[src/rtl/ram_arbiter_pkg.sv]
// ----------------------------------------------------------------------------
// ram_arb_pkg
//   Shared encodings for the fetch/data RAM arbiter.
//   - state_t : arbiter FSM states (S_IDLE, S_ACCESS, S_RESP)
//   - owner_t : which requester owns the in-flight access (OWN_IF, OWN_D)
//   - AW_DEF / DW_DEF : default address and data widths
// ----------------------------------------------------------------------------
package ram_arb_pkg;

   localparam int AW_DEF = 64;
   localparam int DW_DEF = 64;

   typedef enum logic [1:0] {
      S_IDLE   = 2'd0,
      S_ACCESS = 2'd1,
      S_RESP   = 2'd2
   } state_t;

   // Encoding doubles as the bit index into the {d, if} grant vector.
   typedef enum logic {
      OWN_IF = 1'b0,
      OWN_D  = 1'b1
   } owner_t;

endpackage

[src/rtl/ram_arbiter_if.sv]
// ----------------------------------------------------------------------------
// ram_arbiter_if
//   Bundles the fetch port, the data (load/store) port and the RAM pins.
//   modport slave  : the arbiter view (takes requests, drives grants,
//                    responses and the RAM address/write pins)
//   modport master : the environment view (requesters plus RAM instance)
//   Fetch : if_req, if_addr -> if_gnt, if_rvalid, if_rdata, if_err
//   Data  : d_req, d_we, d_addr, d_wdata -> d_gnt, d_rvalid, d_rdata, d_err
//   RAM   : ram_rw, ram_addr, ram_write -> ram_read, ram_exception
// ----------------------------------------------------------------------------
interface ram_arbiter_if
   import ram_arb_pkg::*;
#(
   parameter int AW = AW_DEF,
   parameter int DW = DW_DEF
);

   logic          if_req;
   logic [AW-1:0] if_addr;
   logic          if_gnt;
   logic          if_rvalid;
   logic [DW-1:0] if_rdata;
   logic          if_err;

   logic          d_req;
   logic          d_we;
   logic [AW-1:0] d_addr;
   logic [DW-1:0] d_wdata;
   logic          d_gnt;
   logic          d_rvalid;
   logic [DW-1:0] d_rdata;
   logic          d_err;

   logic          ram_rw;
   logic [AW-1:0] ram_addr;
   logic [DW-1:0] ram_write;
   logic [DW-1:0] ram_read;
   logic          ram_exception;

   modport slave (
      input  if_req, if_addr,
      output if_gnt, if_rvalid, if_rdata, if_err,
      input  d_req, d_we, d_addr, d_wdata,
      output d_gnt, d_rvalid, d_rdata, d_err,
      output ram_rw, ram_addr, ram_write,
      input  ram_read, ram_exception
   );

   modport master (
      output if_req, if_addr,
      input  if_gnt, if_rvalid, if_rdata, if_err,
      output d_req, d_we, d_addr, d_wdata,
      input  d_gnt, d_rvalid, d_rdata, d_err,
      input  ram_rw, ram_addr, ram_write,
      output ram_read, ram_exception
   );

endinterface

[src/rtl/ram_arbiter_rr_arb2.sv]
// ----------------------------------------------------------------------------
// rr_arb2
//   Two-input arbiter for the RAM arbiter. Combinational grant.
//   Build option RAM_ARB_RR_EN:
//     defined   : round-robin; on a tie the port that did not win last gets
//                 the grant. last owner resets to OWN_D so fetch wins the
//                 first tie.
//     undefined : fixed priority, data (bit 1) over fetch (bit 0); no state.
//   Ports:
//     clk, rst_n : clock, asynchronous active-low reset
//     i_req[1:0] : requests, bit 0 = fetch, bit 1 = data
//     i_en       : grant slot open this cycle
//     o_gnt[1:0] : one-hot (or zero) grant
// ----------------------------------------------------------------------------
module rr_arb2
   import ram_arb_pkg::*;
(
   input  logic       clk,
   input  logic       rst_n,
   input  logic [1:0] i_req,
   input  logic       i_en,
   output logic [1:0] o_gnt
);

   logic [1:0] w_gnt;

`ifdef RAM_ARB_RR_EN
   owner_t r_last;

   always_comb begin
      w_gnt = 2'b00;
      if (i_en) begin
         if (&i_req) w_gnt = (r_last == OWN_D) ? 2'b01 : 2'b10;
         else        w_gnt = i_req;
      end
   end

   always_ff @(posedge clk or negedge rst_n) begin
      if (!rst_n)      r_last <= OWN_D;
      else if (|w_gnt) r_last <= w_gnt[1] ? OWN_D : OWN_IF;
   end
`else
   always_comb begin
      w_gnt = 2'b00;
      if (i_en) w_gnt = i_req[1] ? 2'b10 : {1'b0, i_req[0]};
   end

   // Fixed priority holds no state; clock and reset are intentionally idle.
   logic w_unused;
   assign w_unused = clk ^ rst_n;
`endif

   assign o_gnt = w_gnt;

endmodule

[src/rtl/ram_arbiter.sv]
// ----------------------------------------------------------------------------
// ram_arbiter
//   Shares one single-port 64-bit RAM between the instruction-fetch port and
//   the data (load/store) port. One access every two cycles:
//     accept (IDLE/RESP) -> ACCESS (RAM pins driven) -> RESP (rvalid pulse)
//   Build option RAM_ARB_RR_EN selects round-robin tie breaking (see rr_arb2);
//   default is fixed data-over-fetch priority.
//   Ports:
//     clk   : clock, rising edge
//     rst_n : asynchronous active-low reset, synchronous release
//     bus   : ram_arbiter_if.slave (fetch port, data port, RAM pins)
// ----------------------------------------------------------------------------
module ram_arbiter
   import ram_arb_pkg::*;
#(
   parameter int AW = AW_DEF,
   parameter int DW = DW_DEF
)(
   input  logic         clk,
   input  logic         rst_n,
   ram_arbiter_if.slave bus
);

   state_t        r_state;
   owner_t        r_own_p1;
   logic          r_we_p1;
   logic [AW-1:0] r_addr_p1;
   logic [DW-1:0] r_wdata_p1;
   logic [DW-1:0] r_rdata_p2;
   logic          r_err_p2;
   logic          r_if_vld_p2;
   logic          r_d_vld_p2;

   logic          w_slot_open;
   logic [1:0]    w_gnt;

   // Grants are only possible when the RAM is not being accessed.
   assign w_slot_open = (r_state == S_IDLE) || (r_state == S_RESP);

   rr_arb2 u_arb (
      .clk   (clk),
      .rst_n (rst_n),
      .i_req ({bus.d_req, bus.if_req}),
      .i_en  (w_slot_open),
      .o_gnt (w_gnt)
   );

   assign bus.if_gnt = w_gnt[0];
   assign bus.d_gnt  = w_gnt[1];

   // ram_rw depends on the RAM's combinational range check of ram_addr,
   // so an out-of-range store never reaches the array.
   assign bus.ram_rw    = (r_state == S_ACCESS) && r_we_p1 && !bus.ram_exception;
   assign bus.ram_addr  = r_addr_p1;
   assign bus.ram_write = r_wdata_p1;

   assign bus.if_rvalid = r_if_vld_p2;
   assign bus.if_rdata  = r_rdata_p2;
   assign bus.if_err    = r_err_p2;
   assign bus.d_rvalid  = r_d_vld_p2;
   assign bus.d_rdata   = r_rdata_p2;
   assign bus.d_err     = r_err_p2;

   always_ff @(posedge clk or negedge rst_n) begin
      if (!rst_n) begin
         r_state     <= S_IDLE;
         r_own_p1    <= OWN_IF;
         r_we_p1     <= 1'b0;
         r_addr_p1   <= '0;
         r_wdata_p1  <= '0;
         r_rdata_p2  <= '0;
         r_err_p2    <= 1'b0;
         r_if_vld_p2 <= 1'b0;
         r_d_vld_p2  <= 1'b0;
      end else begin
         r_if_vld_p2 <= 1'b0;
         r_d_vld_p2  <= 1'b0;
         case (r_state)
            // Accept stage: latch the winner into the request registers.
            S_IDLE, S_RESP: begin
               if (|w_gnt) begin
                  r_state <= S_ACCESS;
                  if (w_gnt[1]) begin
                     r_own_p1   <= OWN_D;
                     r_we_p1    <= bus.d_we;
                     r_addr_p1  <= bus.d_addr;
                     r_wdata_p1 <= bus.d_wdata;
                  end else begin
                     r_own_p1   <= OWN_IF;
                     r_we_p1    <= 1'b0;
                     r_addr_p1  <= bus.if_addr;
                  end
               end else begin
                  r_state <= S_IDLE;
               end
            end
            // Access stage: sample RAM result for the response stage.
            S_ACCESS: begin
               r_state     <= S_RESP;
               r_rdata_p2  <= (r_we_p1 || bus.ram_exception) ? '0 : bus.ram_read;
               r_err_p2    <= bus.ram_exception;
               r_if_vld_p2 <= (r_own_p1 == OWN_IF);
               r_d_vld_p2  <= (r_own_p1 == OWN_D);
            end
            default: r_state <= S_IDLE;
         endcase
      end
   end

endmodule

[src/flat_wrapper.sv]
// flat-port wrapper written by rule: the top's interface ports become plain ports
module ram_arbiter_flat import ram_arb_pkg::*;
#(
   parameter int AW = AW_DEF,
   parameter int DW = DW_DEF
)
  (clk, rst_n, bus_if_req, bus_if_addr, bus_if_gnt, bus_if_rvalid, bus_if_rdata, bus_if_err, bus_d_req, bus_d_we, bus_d_addr, bus_d_wdata, bus_d_gnt, bus_d_rvalid, bus_d_rdata, bus_d_err, bus_ram_rw, bus_ram_addr, bus_ram_write, bus_ram_read, bus_ram_exception);
  ram_arbiter_if #(.AW(AW), .DW(DW)) bus_i ();
  input  logic clk;
  input  logic rst_n;
  input wire logic [$bits(bus_i.if_req)-1:0] bus_if_req;
  input wire logic [$bits(bus_i.if_addr)-1:0] bus_if_addr;
  output wire logic [$bits(bus_i.if_gnt)-1:0] bus_if_gnt;
  output wire logic [$bits(bus_i.if_rvalid)-1:0] bus_if_rvalid;
  output wire logic [$bits(bus_i.if_rdata)-1:0] bus_if_rdata;
  output wire logic [$bits(bus_i.if_err)-1:0] bus_if_err;
  input wire logic [$bits(bus_i.d_req)-1:0] bus_d_req;
  input wire logic [$bits(bus_i.d_we)-1:0] bus_d_we;
  input wire logic [$bits(bus_i.d_addr)-1:0] bus_d_addr;
  input wire logic [$bits(bus_i.d_wdata)-1:0] bus_d_wdata;
  output wire logic [$bits(bus_i.d_gnt)-1:0] bus_d_gnt;
  output wire logic [$bits(bus_i.d_rvalid)-1:0] bus_d_rvalid;
  output wire logic [$bits(bus_i.d_rdata)-1:0] bus_d_rdata;
  output wire logic [$bits(bus_i.d_err)-1:0] bus_d_err;
  output wire logic [$bits(bus_i.ram_rw)-1:0] bus_ram_rw;
  output wire logic [$bits(bus_i.ram_addr)-1:0] bus_ram_addr;
  output wire logic [$bits(bus_i.ram_write)-1:0] bus_ram_write;
  input wire logic [$bits(bus_i.ram_read)-1:0] bus_ram_read;
  input wire logic [$bits(bus_i.ram_exception)-1:0] bus_ram_exception;
  assign bus_i.if_req = bus_if_req;
  assign bus_i.if_addr = bus_if_addr;
  assign bus_if_gnt = bus_i.if_gnt;
  assign bus_if_rvalid = bus_i.if_rvalid;
  assign bus_if_rdata = bus_i.if_rdata;
  assign bus_if_err = bus_i.if_err;
  assign bus_i.d_req = bus_d_req;
  assign bus_i.d_we = bus_d_we;
  assign bus_i.d_addr = bus_d_addr;
  assign bus_i.d_wdata = bus_d_wdata;
  assign bus_d_gnt = bus_i.d_gnt;
  assign bus_d_rvalid = bus_i.d_rvalid;
  assign bus_d_rdata = bus_i.d_rdata;
  assign bus_d_err = bus_i.d_err;
  assign bus_ram_rw = bus_i.ram_rw;
  assign bus_ram_addr = bus_i.ram_addr;
  assign bus_ram_write = bus_i.ram_write;
  assign bus_i.ram_read = bus_ram_read;
  assign bus_i.ram_exception = bus_ram_exception;
  ram_arbiter #(.AW(AW), .DW(DW)) u_core (.clk(clk), .rst_n(rst_n), .bus(bus_i));
endmodule
[config.mk]
export PLATFORM = ihp-sg13g2
export DESIGN_NAME = ram_arbiter_flat
export DESIGN_NICKNAME = d
export VERILOG_FILES = /design/src/rtl/ram_arbiter_pkg.sv /design/src/rtl/ram_arbiter_if.sv /design/src/rtl/ram_arbiter_rr_arb2.sv /design/src/rtl/ram_arbiter.sv /design/src/flat_wrapper.sv
export SDC_FILE = /design/constraint.sdc
export NUM_CORES = 1
export LEC_CHECK = 0
export BUFFER_PORTS_ARGS = -buffer_cell sg13g2_buf_2
export CORE_MARGIN = 24
export CORE_UTILIZATION = 50
export DETAILED_ROUTE_END_ITERATION = 12
export PLACE_DENSITY_LB_ADDON = 0.2
export SYNTH_ARGS = -nofsm -noshare
export SYNTH_HDL_FRONTEND = slang
export SYNTH_SLANG_ARGS = --single-unit
[constraint.sdc]
create_clock -name clk -period 1.6 [get_ports clk]
set_input_delay 0.08 -clock clk [delete_from_list [all_inputs] [get_ports clk]]
set_output_delay 0.08 -clock clk [all_outputs]
set_load 0.01 [all_outputs]
## Word-level counts from Yosys, hierarchy flattened

Cells that the tools add are included.

| word-level totals | value |
|---|---|
| flip-flop bits (word level) | 199 |
| bits in latches | 0 |
| memory bits (writable) | 0 |
| bits in read-only memories | 0 |
| output and inout bits | 263 |
| word-level logic and storage cells | 32 |
| memories kept | 0 |

| cells by class | value |
|---|---|
| add/subtract/negate cells | 0 |
| $mul | 0 |
| divide/modulo/power cells | 0 |
| magnitude comparators | 0 |
| equal/unequal tests | 2 |
| shift operators | 0 |
| multiplexer cells | 10 |
| bitwise logic cells | 1 |
| reduce and logical (&&, ||, !) cells | 10 |

Operators with widths:

| kind | number |
|---|---|
| 64-bit 2-to-1 mux | 2 |
| 1-bit 2-to-1 mux | 5 |
| 2-bit 2-to-1 mux | 2 |
| 2-bit case mux with 2 select lines | 1 |
| 2-bit OR reduction | 2 |
| 3-bit AND reduction | 1 |
| 2-bit by 1-bit equality test with 1-bit output (second input constant) | 1 |
| 2-bit equality test (second input constant) | 1 |
| 1-bit logical AND | 2 |
| 2-bit logical NOT | 1 |
| 1-bit logical OR | 2 |
| 2-bit AND reduction | 1 |
| 1-bit logical NOT | 1 |
| 1-bit NOT | 1 |

## Longest topological paths before layout

| depth | value |
|---|---|
| depth after elaboration | 6 |
| gate-level depth with buffers | 7 |

## Hierarchy

A second synthesis with hierarchy kept.

| second synthesis, totals | value |
|---|---|
| cells, all modules | 855 |
| area total of the unflattened synthesis | 16,068.9 um^2 |

By module, submodules not included:

| module | instances | cells an instance | area an instance (um^2) | sequential area each (um^2) |
|---|---|---|---|---|
| ram_arbiter | 1 | 852 | 16,039.9 | 9,748.8 |
| rr_arb2 | 1 | 3 | 29.0 | 0.0 |

## Worst setup path before layout

Ideal clock, no wire load.

| path | value |
|---|---|
| path kind | reg-to-reg |
| from | register u_core.r_state[0] |
| to | register u_core.r_rdata_p2[0], in the netlist u_core.bus.d_rdata[0] |
| setup time | 126 ps |
| data arrival time | 754 ps |
| data required time | 1,474 ps |
| setup slack | 720 ps |
| stages on the path, launching flop included | 8 |
| path buffers | 4 |
| clock period less this slack | 880 ps |
| path through | dfrbpq_1 buf_8 nand2b_2 buf_2 or3_1 buf_8 buf_8 o21ai_1 |

| between the ends | value |
|---|---|
| longest elaborated chain between the ends | 1 |

RTL lines:

| element | RTL line | RTL |
|---|---|---|
| from (decl) | ram_arbiter.sv:24 | `state_t r_state;` |
| from (signal assigned) | ram_arbiter.sv:66 | `r_state <= S_IDLE;` |
| from (signal assigned) | ram_arbiter.sv:82 | `r_state <= S_ACCESS;` |
| from (signal assigned) | ram_arbiter.sv:94 | `r_state <= S_IDLE;` |
| 2-bit by 1-bit equality test with 1-bit output | ram_arbiter.sv:78 | `case (r_state)` |
| to (signal assigned) | ram_arbiter.sv:100 | `r_rdata_p2 <= (r_we_p1 \|\| bus.ram_exception) ? '0 : bus.ram_read;` |
| to (decl) | ram_arbiter.sv:29 | `logic [DW-1:0] r_rdata_p2;` |

Every way passes these cells.
A chain may end at the register's enable or synchronous reset.

## Final worst setup path

| path | value |
|---|---|
| from | register u_core.r_state[0] |
| to | register u_core.r_addr_p1[9], in the netlist u_core.bus.ram_addr[9] |

| between the ends | value |
|---|---|
| longest elaborated chain between the ends | 5 |

RTL lines:

| element | RTL line | RTL |
|---|---|---|
| 2-bit equality test or 2-bit logical NOT (tied branches) | ram_arbiter.sv:38, ram_arbiter.sv:78 |  |
| 1-bit logical OR | ram_arbiter.sv:38 | `assign w_slot_open = (r_state == S_IDLE) \|\| (r_state == S_RESP);` |
| 2-bit 2-to-1 mux | ram_arbiter_rr_arb2.sv:45 | `if (i_en) w_gnt = i_req[1] ? 2'b10 : {1'b0, i_req[0]};` |
| 2-bit OR reduction | ram_arbiter.sv:81 | `if (\|w_gnt) begin` |
| 2-bit AND reduction (no line) | - |  |
| to (signal assigned) | ram_arbiter.sv:86 | `r_addr_p1 <= bus.d_addr;` |
| to (signal assigned) | ram_arbiter.sv:91 | `r_addr_p1 <= bus.if_addr;` |
| to (decl) | ram_arbiter.sv:27 | `logic [AW-1:0] r_addr_p1;` |

Parallel ways exist; a longest one is shown, timed or not.

==> impl_metrics.json <==
{
  "tapCellCount": 0,
  "drt-total-wl_um": 66400,
  "tns_ns": 0,
  "relSlewSlack": 0.887,
  "tightest_slew_ns": 0.283,
  "area_growth_pct": 64.4,
  "drcViolationCount": 0,
  "power_density_nw_per_um2": 628,
  "layout-drive-gt1-share": 0.356,
  "grt_max_degree": 17,
  "fmax_ghz": 0.651,
  "combPwrFrac": 0.213,
  "synth_cells": 852,
  "fin_nets": 1950,
  "seq_power_share": 0.511,
  "synth_compound_area_frac": 0.124,
  "die_w_um": 227,
  "ys_ff_latch": 199,
  "cts_root_buf": "buf_8",
  "via_per_inst": 6.23,
  "cts.clk_slew.worst_paths_ns": 0.03,
  "core-area_um2": 31100,
  "row_count": 46,
  "ir_drop_v": 0.0111,
  "first_pass_iters": 5,
  "worstSetupPathType": "register to register",
  "synthMuxAreaShare": 0.0734,
  "antenna_cells": 0,
  "cts_max_level": 5,
  "switchingPower_uw": 3830,
  "crit_chain": "nor2b_2 > buf_2 > buf_1 > a22oi_1 > nand2_1 > dlygate4sd3_1",
  "ios": 525,
  "hold_path.class": "input port to register",
  "r2r_setup_slack_ns": 0.07,
  "syn_area_um2": 16100,
  "fin_crit_sh": 0.959,
  "cap_violations": 0,
  "clkPwrFrac": 0.276,
  "clockBufferDepth": 3,
  "dieArea_um2": 51700,
  "syn_nets": 1114,
  "critPathTopFamily": "buffers and inverters",
  "start_util": 0.517,
  "yosys_warnings": 1,
  "antenna_found_initial": 0,
  "status": "finished, violations left",
  "grt-ovfl-total": 0,
  "yosys.area_share.xor_xnor": 0,
  "p_sw_frac": 0.231,
  "start_kind": "register",
  "clock_sinks": 199,
  "insertion_delay_ns": 0.38,
  "cts-buffers-inserted": 49,
  "drtIter0Drc": 1011,
  "grt_pass1_vias": 10400,
  "fin_util": 0.849,
  "die_h_um": 227,
  "place.gp.congestion": 0.644,
  "cts_tree": "done",
  "cp.required_ns": 1.85,
  "end_kind": "register",
  "ant_nets": 0,
  "drv_fanout": 1,
  "finalSetupViolations": 0,
  "post_drt_wl_per_cell_um": 39.2,
  "violations": "max-fanout violations",
  "hpwl_um": 42000,
  "crit_fanout": 8,
  "slowest_stage": "dlygate4sd3_1",
  "synthSimpleGateAreaFrac": 0.101,
  "yosysSeqAreaShare": 0.606,
  "p_leak_uw": 0.618,
  "port_buffers": 524,
  "synth_comb_area_leader": "compound AO/OA/AOI/OAI gates",
  "clock_skew_ns": 0.0140,
  "synth_cell_types": 18,
  "hold_violations": 0,
  "crit_buf_inv": 3,
  "crit_path_max_incr_delay_ns": 0.39,
  "grt_pass1_wl_um": 92700,
  "num_vias": 10500,
  "period_needed_ns": 1.53,
  "syn_area_per_cell_um2": 18.9,
  "grt.total_usage": 0.163,
  "postCtsSetupBuffers": 0,
  "internal-power_uw": 12800,
  "cp.arrival_ns": 1.78,
  "rsz0062_at_grt": "no",
  "slew_viol_final": 0
}
## metrics by stage
| step | instance area [um^2] | worst slack (ns) | power (uW) | hold WS (ns) | instances |
|---|---|---|---|---|---|
| floorplan | 16100 | 0.720 | 9530 | 0.176 | 852 |
| global placement | 20700 | 0.339 | 11000 | 0.250 | 1380 |
| detailed placement | 20700 | 0.268 | 11100 | 0.249 | 1380 |
| CTS | 26400 | 0.0480 | 16200 | 0.00725 | 1693 |
| global route | 26400 | 0.00911 | 17000 | 0.0302 | 1693 |
| finish | 26400 | 0.0650 | 16600 | 0.0348 | 1693 |
## synthesized netlist by cell type
master / instances / area (um^2)
nor2_1: 4 / 29.0
dfrbpq_1: 199 / 9750
nand2b_2: 1 / 14.5
buf_1: 92 / 668
nor2b_1: 66 / 599
and2_1: 1 / 9.07
buf_8: 15 / 354
nand2_1: 129 / 936
a21o_1: 1 / 12.7
nand2b_1: 1 / 9.07
inv_1: 66 / 359
o21ai_1: 65 / 590
buf_4: 1 / 14.5
or3_1: 1 / 12.7
mux2_1: 65 / 1180
a22oi_1: 128 / 1390
nor3_1: 1 / 9.07
buf_2: 16 / 145
## final cells by class
| cell class | instances | area (um^2) |
|---|---|---|
| clock inverter | 7 | 38.1 |
| multi-input combinational | 463 | 4800 |
| timing repair buffer | 909 | 9990 |
| sequential | 199 | 9750 |
| inverter | 66 | 359 |
| fill | 879 | 4690 |
| clock buffer | 49 | 1500 |
## cell usage in the layout (no fill, tap or decap)
master / Yosys / layout
buf_16: 0 / 16
mux2_1: 65 / 65
buf_1: 92 / 101
buf_8: 15 / 37
nand2b_2: 1 / 1
nor3_1: 1 / 1
nor2b_1: 66 / 65
o21ai_1: 65 / 65
nand2b_1: 1 / 1
or3_1: 1 / 1
buf_4: 1 / 1
dlygate4sd3_1: 0 / 257
inv_1: 66 / 73
dfrbpq_1: 199 / 198
nor2b_2: 0 / 1
buf_2: 16 / 546
dfrbpq_2: 0 / 1
nor2_1: 4 / 4
nand2_1: 129 / 129
a22oi_1: 128 / 128
a21o_1: 1 / 1
and2_1: 1 / 1
## cell families (layout without fill, tap and decap cells)
| group | Yosys count | count (layout) |
|---|---|---|
| AND/OR/NAND/NOR | 204 | 204 |
| flip-flops | 199 | 199 |
| AO/OA/AOI/OAI | 194 | 194 |
| buffers and inverters | 190 | 1031 |
| multiplexers | 65 | 65 |
## state kept, by name, summed over array words and instances (netlist names)
| signal | count |
|---|---|
| u_core.r_state | 2 |
| u_core.bus.d_rdata | 64 |
| u_core.bus.d_err | 1 |
| u_core.bus.ram_write | 64 |
| u_core.r_own_p1 | 1 |
| u_core.bus.ram_addr | 64 |
| u_core.bus.if_rvalid | 1 |
| u_core.r_we_p1 | 1 |
| u_core.bus.d_rvalid | 1 |
## layer usage
layer   track usage  wire length (um)  share of wire
Metal2        0.411             32400           0.49
Metal5            0                36        0.00054
Metal3        0.249             29000           0.44
Metal4       0.0128              4930          0.074
## worst register-to-register path: cells and delay by family (launching register included)
family	cells	stage delay, ns
AND/OR/NAND/NOR	2	0.27
AO/OA/AOI/OAI	1	0.15
flip-flops	1	0.23
buffers and inverters	3	0.78
## worst paths after layout
kind	cells after the start	startpoint	end
setup reg to reg	6	u_core.r_state[0]	u_core.bus.ram_addr[9]
hold / removal	4	bus_if_addr[60]	u_core.bus.ram_addr[60]
setup / recovery	6	u_core.r_state[0]	u_core.bus.ram_addr[9]
hold reg to reg	1	u_core.r_own_p1	u_core.bus.if_rvalid
max in group asynchronous	4	rst_n	u_core.bus.d_rdata[16]
min in group asynchronous	2	rst_n	u_core.bus.ram_addr[9]
## power by group through the flow
stage / Sequential, uW / Clock [uW] / Combinational (uW)
floorplan: 8490 / 0 / 1040
global placement: 8410 / 0 / 2600
detailed placement: 8420 / 0 / 2650
CTS: 8380 / 4500 / 3300
global route: 8530 / 4750 / 3720
finish: 8480 / 4580 / 3530
## repair_timing
| action | CTS | global route |
|---|---|---|
| gates resized for setup | 1 | 7 |
| hold endpoints to repair | 195 | 0 |
| setup endpoints to repair | 1 | 23 |
| hold buffers | 257 | 0 |
Note: power is estimated with default switching activity, not from simulation.
